[src/rtl/tpu_pkg.sv]
// Shared constants, state encoding and width helpers for the TPU edge feeder.
package tpu_pkg;

    localparam int DATA_WIDTH = 8;
    localparam int ACC_WIDTH  = 32;
    localparam int ARRAY_N    = 4;

    localparam int RUN_CNT_W  = $clog2(3 * ARRAY_N - 2);
    localparam int BEAT_CNT_W = $clog2(ARRAY_N);

    typedef enum logic [1:0] {
        ST_LOAD = 2'd0,
        ST_RUN  = 2'd1,
        ST_DONE = 2'd2
    } feeder_state_t;

    // Counter widths for arbitrary array sizes; a single-bit floor keeps N=2 legal.
    function automatic int run_cnt_width(input int n);
        return (3 * n - 2 > 2) ? $clog2(3 * n - 2) : 1;
    endfunction

    function automatic int beat_cnt_width(input int n);
        return (n > 2) ? $clog2(n) : 1;
    endfunction

endpackage

[src/rtl/systolic_skew_lane.sv]
// One skewed edge lane: picks buffer element (t - LANE) while it lies inside the row, else 0.
module systolic_skew_lane
    import tpu_pkg::*;
#(
    parameter int LANE       = 0,
    parameter int N          = ARRAY_N,
    parameter int DATA_WIDTH = tpu_pkg::DATA_WIDTH,
    parameter int RUN_W      = RUN_CNT_W
) (
    input  logic [RUN_W-1:0]        i_run_cnt,
    input  logic [N*DATA_WIDTH-1:0] i_row,
    output logic [DATA_WIDTH-1:0]   o_elem
);

    // Matching t against k+LANE avoids a signed subtraction and gives literal-zero padding.
    always_comb begin
        o_elem = '0;
        for (int k = 0; k < N; k++) begin
            if (i_run_cnt == RUN_W'(k + LANE)) begin
                o_elem = i_row[k*DATA_WIDTH +: DATA_WIDTH];
            end
        end
    end

endmodule

[src/rtl/systolic_feeder.sv]
// Edge feeder for the NxN systolic array: buffers A columns / B rows, then drives skewed edges with we.
module systolic_feeder
    import tpu_pkg::*;
#(
    parameter int DATA_WIDTH = tpu_pkg::DATA_WIDTH,
    parameter int N          = ARRAY_N
) (
    input  logic                    clk,
    input  logic                    rst_n,
    input  logic                    in_valid,
    output logic                    in_ready,
    input  logic [N*DATA_WIDTH-1:0] in_a_vec,
    input  logic [N*DATA_WIDTH-1:0] in_b_vec,
    output logic [N*DATA_WIDTH-1:0] a_edge,
    output logic [N*DATA_WIDTH-1:0] b_edge,
    output logic                    we,
    output logic                    busy,
    output logic                    done
);

    localparam int RUN_W  = run_cnt_width(N);
    localparam int BEAT_W = beat_cnt_width(N);
    localparam logic [RUN_W-1:0]  RUN_LAST  = RUN_W'(3 * N - 3);
    localparam logic [BEAT_W-1:0] BEAT_LAST = BEAT_W'(N - 1);

    feeder_state_t           r_state;
    feeder_state_t           w_state_next;
    logic [BEAT_W-1:0]       r_beat;
    logic [BEAT_W-1:0]       w_beat_next;
    logic [RUN_W-1:0]        r_run;
    logic [RUN_W-1:0]        w_run_next;
    logic                    w_accept;

    // r_a_buf[i] holds row i of A; r_b_buf[j] holds column j of B. Both are indexed by beat.
    logic [N*DATA_WIDTH-1:0] r_a_buf [N];
    logic [N*DATA_WIDTH-1:0] r_b_buf [N];
    logic [N*DATA_WIDTH-1:0] w_a_sel;
    logic [N*DATA_WIDTH-1:0] w_b_sel;

    logic [N*DATA_WIDTH-1:0] r_a_edge;
    logic [N*DATA_WIDTH-1:0] r_b_edge;
    logic                    r_we;
    logic                    r_busy;
    logic                    r_done;

    assign in_ready = rst_n && (r_state == ST_LOAD);
    assign w_accept = in_valid && in_ready;

    always_comb begin
        w_state_next = r_state;
        w_beat_next  = r_beat;
        w_run_next   = r_run;
        case (r_state)
            ST_LOAD: begin
                if (w_accept) begin
                    if (r_beat == BEAT_LAST) begin
                        w_state_next = ST_RUN;
                        w_beat_next  = '0;
                        w_run_next   = '0;
                    end else begin
                        w_beat_next = r_beat + BEAT_W'(1);
                    end
                end
            end
            ST_RUN: begin
                if (r_run == RUN_LAST) begin
                    w_state_next = ST_DONE;
                    w_run_next   = '0;
                end else begin
                    w_run_next = r_run + RUN_W'(1);
                end
            end
            ST_DONE: begin
                w_state_next = ST_LOAD;
                w_beat_next  = '0;
            end
            default: begin
                w_state_next = ST_LOAD;
                w_beat_next  = '0;
                w_run_next   = '0;
            end
        endcase
    end

    always_ff @(posedge clk or negedge rst_n) begin
        if (!rst_n) begin
            r_state <= ST_LOAD;
            r_beat  <= '0;
            r_run   <= '0;
        end else begin
            r_state <= w_state_next;
            r_beat  <= w_beat_next;
            r_run   <= w_run_next;
        end
    end

    // Buffers are deliberately not reset; the beat counter decides what is valid.
    always_ff @(posedge clk) begin
        if (w_accept) begin
            for (int i = 0; i < N; i++) begin
                r_a_buf[i][int'(r_beat)*DATA_WIDTH +: DATA_WIDTH] <= in_a_vec[i*DATA_WIDTH +: DATA_WIDTH];
                r_b_buf[i][int'(r_beat)*DATA_WIDTH +: DATA_WIDTH] <= in_b_vec[i*DATA_WIDTH +: DATA_WIDTH];
            end
        end
    end

    for (genvar g = 0; g < N; g++) begin : g_lane
        systolic_skew_lane #(
            .LANE       (g),
            .N          (N),
            .DATA_WIDTH (DATA_WIDTH),
            .RUN_W      (RUN_W)
        ) u_a_lane (
            .i_run_cnt (w_run_next),
            .i_row     (r_a_buf[g]),
            .o_elem    (w_a_sel[g*DATA_WIDTH +: DATA_WIDTH])
        );

        systolic_skew_lane #(
            .LANE       (g),
            .N          (N),
            .DATA_WIDTH (DATA_WIDTH),
            .RUN_W      (RUN_W)
        ) u_b_lane (
            .i_run_cnt (w_run_next),
            .i_row     (r_b_buf[g]),
            .o_elem    (w_b_sel[g*DATA_WIDTH +: DATA_WIDTH])
        );
    end

    // Outputs are registered from next-state values so they line up with the RUN cycle they describe.
    always_ff @(posedge clk or negedge rst_n) begin
        if (!rst_n) begin
            r_we     <= 1'b0;
            r_busy   <= 1'b0;
            r_done   <= 1'b0;
            r_a_edge <= '0;
            r_b_edge <= '0;
        end else begin
            r_we     <= (w_state_next == ST_RUN);
            r_busy   <= (w_state_next == ST_RUN) || (w_state_next == ST_DONE);
            r_done   <= (w_state_next == ST_DONE);
            r_a_edge <= (w_state_next == ST_RUN) ? w_a_sel : '0;
            r_b_edge <= (w_state_next == ST_RUN) ? w_b_sel : '0;
        end
    end

    assign a_edge = r_a_edge;
    assign b_edge = r_b_edge;
    assign we     = r_we;
    assign busy   = r_busy;
    assign done   = r_done;

endmodule

[config.mk]
export PLATFORM = asap7
export DESIGN_NAME = systolic_feeder
export DESIGN_NICKNAME = d
export VERILOG_FILES = /design/src/rtl/tpu_pkg.sv /design/src/rtl/systolic_skew_lane.sv /design/src/rtl/systolic_feeder.sv
export SDC_FILE = /design/constraint.sdc
export NUM_CORES = 1
export LEC_CHECK = 0
export BUFFER_PORTS_ARGS = -buffer_cell BUFx2_ASAP7_75t_R
export CAP_MARGIN = 5
export CORE_AREA = 1 1 19 19.2
export CORNER = WC
export DETAILED_ROUTE_END_ITERATION = 12
export DIE_AREA = 0 0 20 20.2
export PLACE_DENSITY = 0.83
export REMOVE_ABC_BUFFERS = 1
export SETUP_SLACK_MARGIN = 40.0
export SLEW_MARGIN = 25
export SYNTH_ARGS = -nofsm -noshare
export SYNTH_HDL_FRONTEND = slang
export SYNTH_SLANG_ARGS = --single-unit
[constraint.sdc]
# times in ps, capacitances in fF
create_clock -name clk -period 840 [get_ports clk]
set_input_delay 126 -clock clk [delete_from_list [all_inputs] [get_ports clk]]
set_output_delay 126 -clock clk [all_outputs]
set_load 10 [all_outputs]
# Yosys cells after proc, flatten, opt, wreduce, memory -nomap -nowiden
# Memory sizes are Yosys's and may differ from the RTL's.
# Index checks and enable logic that the tools add are counted.
dict set report op_classes {
  n_eq_ne 13
  n_addsub 3
  bitwise_logic 1
  shift 9
  n_mul 0
  n_reduce_logical 6
  muxes 47
  order_cmp 0
  div 0
}
# cell count
set ops {}
lappend ops {{$shiftx 8x33->32} 8}
lappend ops {{$mux 8} 32}
lappend ops {{$mux 32} 3}
lappend ops {{$neg 5->33} 1}
lappend ops {{$shift 8x33->32 const A} 1}
lappend ops {{$eq 4x3->1 const B} 3}
lappend ops {{$mux 4} 3}
lappend ops {{$pmux 4 s3} 1}
lappend ops {{$mux 2} 5}
lappend ops {{$eq 4x2->1 const B} 2}
lappend ops {{$pmux 2 s2} 2}
lappend ops {{$eq 2x2->1 const B} 3}
lappend ops {{$add 4x1->4 const B} 1}
lappend ops {{$eq 2x1->1 const B} 2}
lappend ops {{$eq 4x1->1 const B} 1}
lappend ops {{$eq 4x4->1 const B} 1}
lappend ops {{$logic_not 4->1} 1}
lappend ops {{$add 2x1->2 const B} 1}
lappend ops {{$logic_and 1x1->1} 2}
lappend ops {{$logic_not 2->1} 1}
lappend ops {{$ne 2x2->1 const B} 1}
lappend ops {{$reduce_and 2->1} 1}
lappend ops {{$logic_or 1x1->1} 1}
lappend ops {{$mux 1} 1}
lappend ops {{$not 1->1} 1}
dict set report totals {
  reg_bits 75
  latch_bits 0
  rom_bits 0
  ram_bits 256
  elab_cells 89
  memories 2
  in_bits 67
}
# memory words width rd rd_ports_with_merged_regs wr line
set memory_table {}
lappend memory_table {r_a_buf 4 32 4 0 4 systolic_feeder.sv:35} ;# logic [N*DATA_WIDTH-1:0] r_a_buf [N];
lappend memory_table {r_b_buf 4 32 4 0 4 systolic_feeder.sv:36} ;# logic [N*DATA_WIDTH-1:0] r_b_buf [N];

# Longest topological paths before layout
# Gate-level depths: netlist (run 1).
dict set report logic_depth {
  depth_word 11
  mapped_depth 10
  ltp_nobuf 7
}

# Cells and area by module
# From an unflattened synthesis (run 1), not the netlist that was laid out.
dict set report hier_totals {
  hier_cells 1573
  area_unflattened_um2 216.498
}
# mod cells_each area_each_um2 n_inst
set by_module_without_submodules {}
lappend by_module_without_submodules {systolic_feeder 1331 187.718 1}
lappend by_module_without_submodules {{systolic_skew_lane (g_lane[0].u_a_lane ...)} 48 4.738 2}
lappend by_module_without_submodules {{systolic_skew_lane (g_lane[2].u_a_lane ...)} 25 3.266 2}
lappend by_module_without_submodules {{systolic_skew_lane (g_lane[1].u_a_lane ...)} 24 3.237 2}
lappend by_module_without_submodules {{systolic_skew_lane (g_lane[3].u_a_lane ...)} 24 3.149 2}

# Worst setup path after synthesis (run 1)
# Ideal clock, no wire load.
dict set report synth_timing {
  kind {input to register}
  from {input rst_n}
  to {register r_a_edge[24], in the netlist a_edge[24]}
  setup_slack_ps 284.5
  setup_ps 41.8
  path_buffers 4
  arrival_time_ps 513.7
  cell_stages 10
  path_cell_list {BUFx6f > NAND2x1 > OR4x1 > AO32x1 > OR4x1 > BUFx6f > OR3x1 > BUFx6f > BUFx12f > OAI22x1}
}
dict set report synth_via {
  elab_chain_len 10
  elab_cells_between_ends 16
}
# item line
set synth_lines {}
lappend synth_lines {{start, declared} systolic_feeder.sv:9} ;# input logic rst_n,
lappend synth_lines {{$logic_and 1x1->1 (*)} systolic_feeder.sv:46} ;# assign in_ready = rst_n && (r_state == ST_LOAD);
lappend synth_lines {{$logic_and 1x1->1 (*)} systolic_feeder.sv:47} ;# assign w_accept = in_valid && in_ready;
lappend synth_lines {{$mux 4} systolic_feeder.sv:55} ;# if (w_accept) begin
lappend synth_lines {{$pmux 4 s3} systolic_feeder.sv:53} ;# case (r_state)
lappend synth_lines {{$eq 4x2->1} systolic_skew_lane.sv:19} ;# if (i_run_cnt == RUN_W'(k + LANE)) begin
lappend synth_lines {{$mux 8 (4 in series)} systolic_skew_lane.sv:19}
lappend synth_lines {{$mux 32 (*)} systolic_feeder.sv:143} ;# r_a_edge <= (w_state_next == ST_RUN) ? w_a_sel : '0;
lappend synth_lines {{end signal, assigned} systolic_feeder.sv:143}
lappend synth_lines {{end, declared} systolic_feeder.sv:40} ;# logic [N*DATA_WIDTH-1:0] r_a_edge;
# Every way passes the cells marked *; elsewhere a longest branch is shown, timed or not.
# A chain may end at the register's enable or synchronous reset.

# Final worst setup path (run 1)
dict set report layout_timing {
  from {register r_run[0]}
  to {register r_b_edge[28], in the netlist b_edge[28]}
}
dict set report layout_via {
  elab_chain_len 9
  elab_cells_between_ends 18
}
# item line
set layout_lines {}
lappend layout_lines {{start, declared} systolic_feeder.sv:30} ;# logic [RUN_W-1:0] r_run;
lappend layout_lines {{start signal, assigned} systolic_feeder.sv:93} ;# r_run <= w_run_next;
lappend layout_lines {{$add 4x1->4 (tied with other cells)} systolic_feeder.sv:70} ;# w_run_next = r_run + RUN_W'(1);
lappend layout_lines {{$mux 4, on equally long branches} {systolic_feeder.sv:66, systolic_feeder.sv:55}}
lappend layout_lines {{$pmux 4 s3} systolic_feeder.sv:53}
lappend layout_lines {{$eq 4x2->1} systolic_skew_lane.sv:19}
lappend layout_lines {{$mux 8 (4 in series)} systolic_skew_lane.sv:19}
lappend layout_lines {{$mux 32 (*)} systolic_feeder.sv:144} ;# r_b_edge <= (w_state_next == ST_RUN) ? w_b_sel : '0;
lappend layout_lines {{end signal, assigned} systolic_feeder.sv:144}
lappend layout_lines {{end, declared} systolic_feeder.sv:41} ;# logic [N*DATA_WIDTH-1:0] r_b_edge;
# Marks and branches as above.

==> results_dict.tcl, run 1 <==
set metrics [dict create \
    synth_warnings 1 \
    synth_area_leaders "DFFHQNx1, DFFASRHQNx1, AO21x1, NOR2x1, AO221x1" \
    seqPwrFrac_pct 41.2 \
    seq_area_frac_synth_pct 49.90 \
    path_buf_inv 2 \
    end_kind "flop" \
    yosysMostFrequentCell "AO21x1" \
    synth.avg_cell_area_um2 0.1417 \
    synth_top_area_cell "DFFHQNx1" \
    wirelength_um 4198 \
    slowest_delay_ps 134 \
    placed_area_um2 214.7 \
    hold_violations 0 \
    power.share.combinational_pct 43.4 \
    fin_skew_ps 10.22 \
    syn_area_um2 205.0 \
    first_pass_iters 4 \
    postLayoutCellArea_um2 226.2 \
    syn_to_final_growth_pct 10.32 \
    crit_path_top_delay_cell "DFFASRHQNx1" \
    gp_congestion 0.5751 \
    drt_iter0_drc 421 \
    drive_gt1_share_pct 19.85 \
    slew_headroom_pct 23.37 \
    synth_xor_area_share_pct 0.07822 \
    pin_count 135 \
    setup_viol_count_final 0 \
    rsz0062_at_grt "no" \
    grt_max_degree 67 \
    start_kind "flop" \
    clock-sinks 329 \
    path_cells "INVx2, OR3x1, AND2x2, OR4x1, BUFx2, OA211x2, OAI22x1" \
    cap_violations 0 \
    syn_inst 1447 \
    synth_comb_area_leader "compound AO/OA/AOI/OAI gates" \
    path_delay_family "simple AND/OR/NAND/NOR gates" \
    synth_compound_gate_area_share_pct 24.33 \
    dp_hpwl_um 2530 \
    place_ws_ps 163.7 \
    insertion_delay_ps 141 \
    layout_setup_ws_ps 156.7 \
    power_density_nw_per_um2 8514 \
    grt_pass1_vias 12810 \
    cts-root-buf "BUFx4" \
    intPower_mw 1.218 \
    synth_commonest_cells "AO21x1, DFFHQNx1, NOR2x1" \
    vdd_drop_max_v 0.002402 \
    die_area_um2 404.0 \
    drc 0 \
    yosys.area.top_type_share_pct 36.41 \
    routed_via_density 7.859 \
    worst-setup-path-type "reg2reg" \
    wl_m3_um 2052 \
    path_clk_slew_ps 24 \
    worstHoldStart "in_a_vec[18]" \
    wl_m2_um 1460 \
    n_fill_cell 1597 \
    max_freq_ghz 1.464 \
    grt_pass1_wl_um 6533 \
    outcome "completed" \
    cts_buffer_depth 3 \
    hold_class "in2reg" \
    cts_tree "done" \
    gr-total-overflow 0 \
    ys_types 37 \
    die_h_um 20.20 \
    cts_setup_buffers 0 \
    synth-adder-area-share_pct 0 \
    die_w_um 20 \
    routedWlPerCell_um 2.370 \
    numPortBuffers 134 \
    critical_path_peak_fanout 32 \
    grt_usage_pct 12.34 \
    htree_levels 2 \
    p_leak_nw 2378 \
    ys_async_sr_fraction_pct 22.19 \
    r2r-start "r_run[0]" \
    worstPathArrival_ps 779 \
    rrSetupSlack_ps 157 \
    synth_seq_cells 329 \
    core-area_um2 324.3 \
    crit_start "r_run[0]" \
    dr_wl_m4_um 537 \
    worstReg2RegEnd "b_edge[28]" \
    fin_crit_ps 683.3 \
    synthSimpleGateAreaFrac_pct 17.58 \
    antenna_cells 0 \
    postRouteAntennaNets 0 \
    worstRegToRegCells 7 \
    nets 1672 \
    slew_violations 0 \
    fp-row-count 67 \
    critical_path_required_ps 936 \
    start_util_pct 63.22 \
    holdPathStages 3 \
    numCtsBuffers 40 \
    vias 13920 \
    switchingPower_uw 705.8 \
    final.period_utilization_pct 81.34 \
    synth_ff_type "DFFHQNx1" \
    worstMarginPinSlew_ps 245.2 \
    p_clk_share_pct 15.4 \
    cts_resized 0 \
    min_to "r_a_buf[2][10]" \
    sw_frac_of_total_pct 36.65 \
]
final cells by class:
cell class | count | area, um^2 | share of cell area (%)
flip-flops and latches | 329 | 102.3 | 45.24
multi-input cells | 857 | 86.11 | 38.07
repair buffers | 182 | 15.02 | 6.639
clock buffers | 71 | 9.973 | 4.409
inverters | 122 | 5.453 | 2.411
well taps | 134 | 3.907 | 1.727
tie cells | 73 | 3.193 | 1.412
clock inverters | 3 | 0.2187 | 0.09669
worst register-to-register path: cells and delay by family (launching register included):
family | cells | stage delay [ps]
compound gates | 2 | 116
buf+inv | 2 | 138
flops | 1 | 134
simple gates | 3 | 251
cells in the final DEF (no fill, tap or decap), types with 6 or more instances in the layout:
master,count
BUFx4f,7
OA211x2,39
AO32x1,10
TIEHIx1,73
OA21x2,9
OAI22x1,32
NAND2x1,26
AOI21x1,18
OAI21x1,14
BUFx8,40
AO221x1,64
BUFx5,6
DFFASRHQNx1,73
INVx1,116
AOI211x1,7
BUFx4,6
AO21x1,271
OR3x1,22
BUFx3,11
AND3x1,32
AND2x2,8
OR5x1,48
BUFx10,6
NOR2x1,234
BUFx2,170
DFFHQNx1,256
worst max-delay path by stage:
stage / depth (start not counted) / to / slack (ps)
final: 7 / b_edge[28] / 157
after global routing: 7 / b_edge[27] / 143
after CTS: 6 / a_edge[24] / 161
after detailed placement: 8 / a_edge[2] / 164
after global placement: 7 / b_edge[8] / 162
after floorplan: 5 / r_a_buf[2][10] / -481
routing by layer:
| layer | vias to the layer above | GRT usage, % | part of all wire [%] |
|---|---|---|---|
| M4 | 155 | 2.963 | 13 |
| M1 | 5279 | - | - |
| M5 | 4 | 2.953 | 3.5 |
| M3 | 1014 | 25.44 | 49 |
| M7 | - | 0 | 0.024 |
| M6 | 4 | 0 | 0 |
| M2 | 7463 | 28.84 | 35 |
what timing repair did:
item                                    in CTS  in global routing
hold buffers                                 0                  1
hold endpoints to repair                     0                  3
endpoints found under the setup margin       0                  0
stage by stage:
stage	hold slack (ps)	total power, mW	setup TNS [ps]	std cells	util [%]
finish	21.81	1.926	0	1771	69.74
floorplan	76.00	1.498	-98732	1381	-
global placement	76.80	1.603	0	1684	65.95
global route	12.37	1.981	0	1771	69.74
CTS	3.438	1.910	0	1764	69.35
detailed placement	78.18	1.620	0	1690	66.21
flip-flops by register name (all words and copies together), names as in the netlist:
signal	flops
we	1
done	1
busy	1
b_edge	32
r_beat	2
r_a_buf	128
r_b_buf	128
r_run	4
a_edge	32
cell families after synthesis:
logic type / after synthesis
compound gates: 469
xor+xnor: 1
buf+inv: 260
flops: 329
other cells: 1
simple gates: 387
power groups by stage:
stage                     Clock [mW]  Sequential [mW]  Combinational [mW]
after floorplan                    0            0.789               0.708
after global placement             0            0.801               0.802
after detailed placement           0            0.802               0.818
after CTS                      0.296            0.792               0.822
after global routing           0.309            0.802               0.870
final                          0.296            0.793               0.837
Power figures use the tool's default switching activity.
==> inputs of run 2 (changes only) <==
--- a/config.mk
+++ b/config.mk
@@ -7,11 +7,11 @@
 export LEC_CHECK = 0
 export BUFFER_PORTS_ARGS = -buffer_cell BUFx2_ASAP7_75t_R
 export CAP_MARGIN = 5
-export CORE_AREA = 1 1 19 19.2
+export CORE_AREA = 1 1 19.6 19.8
 export CORNER = WC
 export DETAILED_ROUTE_END_ITERATION = 12
-export DIE_AREA = 0 0 20 20.2
-export PLACE_DENSITY = 0.83
+export DIE_AREA = 0 0 20.6 20.8
+export PLACE_DENSITY = 0.78
 export REMOVE_ABC_BUFFERS = 1
 export SETUP_SLACK_MARGIN = 40.0
 export SLEW_MARGIN = 25
==> constraint.sdc (replaced) <==
# times in ps, capacitances in fF
create_clock -name clk -period 650 [get_ports clk]
set_input_delay 97.5 -clock clk [delete_from_list [all_inputs] [get_ports clk]]
set_output_delay 97.5 -clock clk [all_outputs]
set_load 10 [all_outputs]
==> results_dict.tcl, run 2 (same netlist as run 1, synthesis figures left out) <==
set metrics [dict create \
    crit_cells 7 \
    hold_violations 0 \
    critical_path_peak_fanout 16 \
    postRouteAntennaNets 0 \
    nets 1740 \
    core-area_um2 345.1 \
    routedWlPerCell_um 2.288 \
    die_w_um 20.60 \
    path_buf_inv 2 \
    drt_iter0_drc 425 \
    routed_via_density 7.751 \
    worstPathArrival_ps 688 \
    hold-worst-slack_ps 9.902 \
    power_density_nw_per_um2 10650 \
    dp_hpwl_um 2557 \
    wl_m2_um 1514 \
    die_area_um2 428.5 \
    slew_violations 0 \
    place_ws_ps 65.06 \
    vdd_drop_max_v 0.003265 \
    path_delay_family "simple AND/OR/NAND/NOR gates" \
    setup_viol_count_final 0 \
    pin_count 135 \
    setup_tns_ps 0 \
    path_cells "INVx1, AND2x2, AOI22x1, INVx2, AND5x2, AND2x2, AO221x1" \
    antenna_cells 0 \
    path_clk_slew_ps 23 \
    gp_congestion 0.5733 \
    hold_class "in2reg" \
    slowest_delay_ps 135 \
    final_cell_mix "AO21x1, DFFHQNx1, BUFx2, NOR2x1, INVx1" \
    vias 14250 \
    fin_crit_ps 585.0 \
    clock-sinks 329 \
    cts_tree "done" \
    total_power_mw 2.446 \
    start_kind "flop" \
    outcome "completed" \
    gr-total-overflow 0 \
    layout_setup_ws_ps 64.95 \
    slew_headroom_pct 39.39 \
    numCtsBuffers 40 \
    grt_max_degree 73 \
    critical_path_required_ps 753 \
    worstMarginPinSlew_ps 193.9 \
    drc 0 \
    p_leak_nw 2414 \
    max_freq_ghz 1.709 \
    stdcell_count 1838 \
    worstRegToRegCells 7 \
    final_common_cell "AO21x1" \
    start_util_pct 59.42 \
    drive_gt1_share_pct 22.82 \
    wl_m3_um 2019 \
    n_fill_cell 1751 \
    numPortBuffers 134 \
    dp.cells 1699 \
    holdPathStages 2 \
    htree_levels 2 \
    cts-root-buf "BUFx4" \
    worst-setup-path-type "reg2reg" \
    first_pass_iters 5 \
    dr_wl_m4_um 553 \
    insertion_delay_ps 139 \
    syn_to_final_growth_pct 11.99 \
    cts_buffer_depth 3 \
    wirelength_um 4206 \
    grt_pass1_wl_um 6506 \
    grt_usage_pct 11.59 \
    path_common_cell "AND2x2" \
    final.period_utilization_pct 90.01 \
    crit_path_top_delay_cell "DFFASRHQNx1" \
    fin_skew_ps 9.393 \
    top_regs "r_a_buf x128, r_b_buf x128" \
    die_h_um 20.80 \
    fp-row-count 69 \
    grt_pass1_vias 12860 \
    cap_violations 0 \
    end_kind "flop" \
    rsz0062_at_grt "no" \
]
run 2: where the power goes:
part	internal [mW]	switching, mW
clock	0.197	0.156
sequential	0.870	0.148
combinational	0.475	0.598
total	1.54	0.902
run 2: timing repair:
item | in CTS | in global routing
setup buffers | 0 | 5
endpoints found under the hold margin | 208 | 12
hold buffers | 61 | 4
endpoints found under the setup margin | 0 | 34
gates resized for setup | 0 | 0
run 2: worst paths after layout:
kind                                       to          start  slack [ps]
worst max-delay path               b_edge[15]             we          65
worst min-delay path            r_a_buf[1][1]    in_a_vec[9]          10
worst max register to register     b_edge[15]             we          65
worst min register to register     b_edge[29]  r_b_buf[3][5]          73
max in group asynchronous          a_edge[18]          rst_n         393
min in group asynchronous            r_run[0]          rst_n          17
run 2: metrics by stage:
stage | utilization [%] | instance area, um^2
3_5_place_dp | 62.40 | 215.3
3_3_place_gp | 62.40 | 215.3
6_report | 66.54 | 229.6
2_1_floorplan | - | 197.0
5_1_grt | 66.54 | 229.6
4_1_cts | 66.33 | 228.9
run 2: routing by layer:
layer | vias to the layer above | share of wire (%) | global-route usage (%)
M6 | 0 | 0.048 | 0
M1 | 5410 | - | -
M5 | 2 | 2.8 | 2.488
M4 | 142 | 13 | 2.697
M2 | 7584 | 36 | 27.83
M7 | - | 0 | 0
M3 | 1108 | 48 | 23.53
run 2: final cells by class:
cell class	count	area, um^2	area share (%)
flip-flops and latches	329	102.3	44.56
multi-input cells	857	86.11	37.50
repair buffers	250	19.39	8.445
clock buffers	69	9.127	3.975
inverters	122	5.453	2.375
well taps	138	4.024	1.752
tie cells	73	3.193	1.391
==> inputs of run 3 (changes only) <==
--- a/config.mk
+++ b/config.mk
@@ -12,7 +12,6 @@
 export DETAILED_ROUTE_END_ITERATION = 12
 export DIE_AREA = 0 0 20.6 20.8
 export PLACE_DENSITY = 0.78
-export REMOVE_ABC_BUFFERS = 1
 export SETUP_SLACK_MARGIN = 40.0
 export SLEW_MARGIN = 25
 export SYNTH_ARGS = -nofsm -noshare
==> results_dict.tcl, run 3 (same netlist as run 1, synthesis figures left out) <==
set metrics [dict create \
    outcome "completed" \
    slew_headroom_pct 37.62 \
    drt_iter0_drc 563 \
    n_fill_cell 1697 \
    gp_congestion 0.5747 \
    multi_input_area_um2 86.17 \
    use_m2_pct 28.06 \
    grt_use_m4_pct 2.788 \
    gr-total-overflow 0 \
    final_cell_mix "AO21x1, DFFHQNx1, NOR2x1, BUFx2, INVx1" \
    switchingPower_uw 917.2 \
    seqCellArea_um2 102.3 \
    grt_pass1_vias 13330 \
    slew_violations 0 \
    path_cells "BUFx3, AND3x1, BUFx2" \
    pin_count 135 \
    critical_path_peak_fanout 30 \
    die_h_um 20.80 \
    cap_violations 0 \
    dp_hpwl_um 2556 \
    worstMarginPinSlew_ps 199.6 \
    max_freq_ghz 1.689 \
    seqPwrFrac_pct 40.9 \
    grt_usage_pct 11.94 \
    numPortBuffers 134 \
    path_clk_slew_ps 24 \
    routedWlPerCell_um 2.318 \
    fp-row-count 69 \
    fin_skew_ps 12.94 \
    cts-root-buf "BUFx4" \
    sw_frac_of_total_pct 36.75 \
    hold_class "in2async" \
    setup_viol_count_final 0 \
    nets 1737 \
    path_buf_inv 2 \
    wirelength_um 4261 \
    setup_tns_ps 0 \
    die_area_um2 428.5 \
    antenna_cells 0 \
    grtUsagem3_pct 24.56 \
    top_regs "r_a_buf x128, r_b_buf x128" \
    core-area_um2 345.1 \
    start_kind "flop" \
    first_pass_iters 4 \
    power.share.combinational_pct 43.2 \
    slowest_delay_ps 132 \
    vdd_drop_max_v 0.003706 \
    drc 0 \
    cts_buffer_depth 3 \
    start_util_pct 59.42 \
    fin_crit_ps 592.1 \
    cts_tree "done" \
    path_delay_family "buffers and inverters" \
    p_leak_nw 2443 \
    insertion_delay_ps 146 \
    final.period_utilization_pct 91.09 \
    gr-max-usage-layer "M2" \
    grt_max_degree 60 \
    critical_path_required_ps 553 \
    final_common_cell "AO21x1" \
    syn_to_final_growth_pct 12.61 \
    vias 14380 \
    worst-setup-path-type "reg2out" \
    grt_pass1_wl_um 6749 \
    intPower_mw 1.576 \
    hold_violations 0 \
    numCtsBuffers 40 \
    htree_levels 2 \
    hold-worst-slack_ps 8.797 \
    worstPathArrival_ps 495 \
    postRouteAntennaNets 0 \
    die_w_um 20.60 \
    p_clk_share_pct 15.9 \
    power_density_nw_per_um2 10810 \
    clock-sinks 329 \
    rsz0062_at_grt "no" \
    drive_gt1_share_pct 22.82 \
    end_kind "output pin" \
    routed_via_density 7.821 \
    crit_path_top_delay_cell "DFFASRHQNx1" \
]
-- run 3: worst min-delay path, cell delays in order --
cell and delay [ps]:
BUFx2 22, BUFx4 39, BUFx2 30
-- run 3: routing by layer --
metal	part of all wire (%)	up-vias	routed length [um]
M2	35	7604	1489
M3	48	1179	2064
M5	3.2	0	137
M1	-	5407	-
M6	0	0	0
M7	0	-	0
M4	13	185	570
-- run 3: power by group through the flow --
stage               Sequential [mW]  Clock, mW  Combinational (mW)
detailed placement             1.03          0                1.06
CTS                            1.02      0.398                1.07
global route                   1.03      0.414                1.12
floorplan                      1.01          0               0.954
global placement               1.03          0                1.05
finish                         1.02      0.398                1.08
-- run 3: what timing repair did --
item                                    4_1_cts  5_1_grt
setup buffers                                 0        2
hold buffers                                 66        0
gates resized for setup                       0        1
hold endpoints to repair                    234        0
endpoints found under the setup margin        0        6
-- run 3: path summary, 6_finish.rpt --
kind,cells past startpoint,startpoint,slack (ps),to
worst max-delay path,3,we,58,in_ready
min in group clk,3,in_b_vec[26],16,r_b_buf[3][18]
worst min-delay path,3,rst_n,9,r_run[0]
worst max register to register,7,we,61,r_b_buf[1][3]
worst min register to register,1,r_a_buf[3][4],65,a_edge[28]
max in group asynchronous,3,rst_n,534,b_edge[28]
-- run 3: layout make-up --
class                   count  share of cell area, %
multi-input cells         857                  37.32
well taps                 138                  1.743
tie cells                  73                  1.383
repair buffers            247                  8.304
flip-flops and latches    329                  44.32
inverters                 122                  2.362
clock buffers              70                  4.490
clock inverters             2                0.08209
-- run 3: per-stage QoR --
stage	setup WS [ps]	instance area, um^2	utilization [%]	instances	power [mW]
after floorplan	95.15	208.2	-	1519	1.965
after global placement	72.70	215.2	62.38	1698	2.082
after detailed placement	62.70	215.2	62.38	1698	2.095
after CTS	55.51	230.6	66.83	1836	2.488
after global routing	40.39	230.9	66.91	1838	2.569
final	57.91	230.9	66.91	1838	2.496
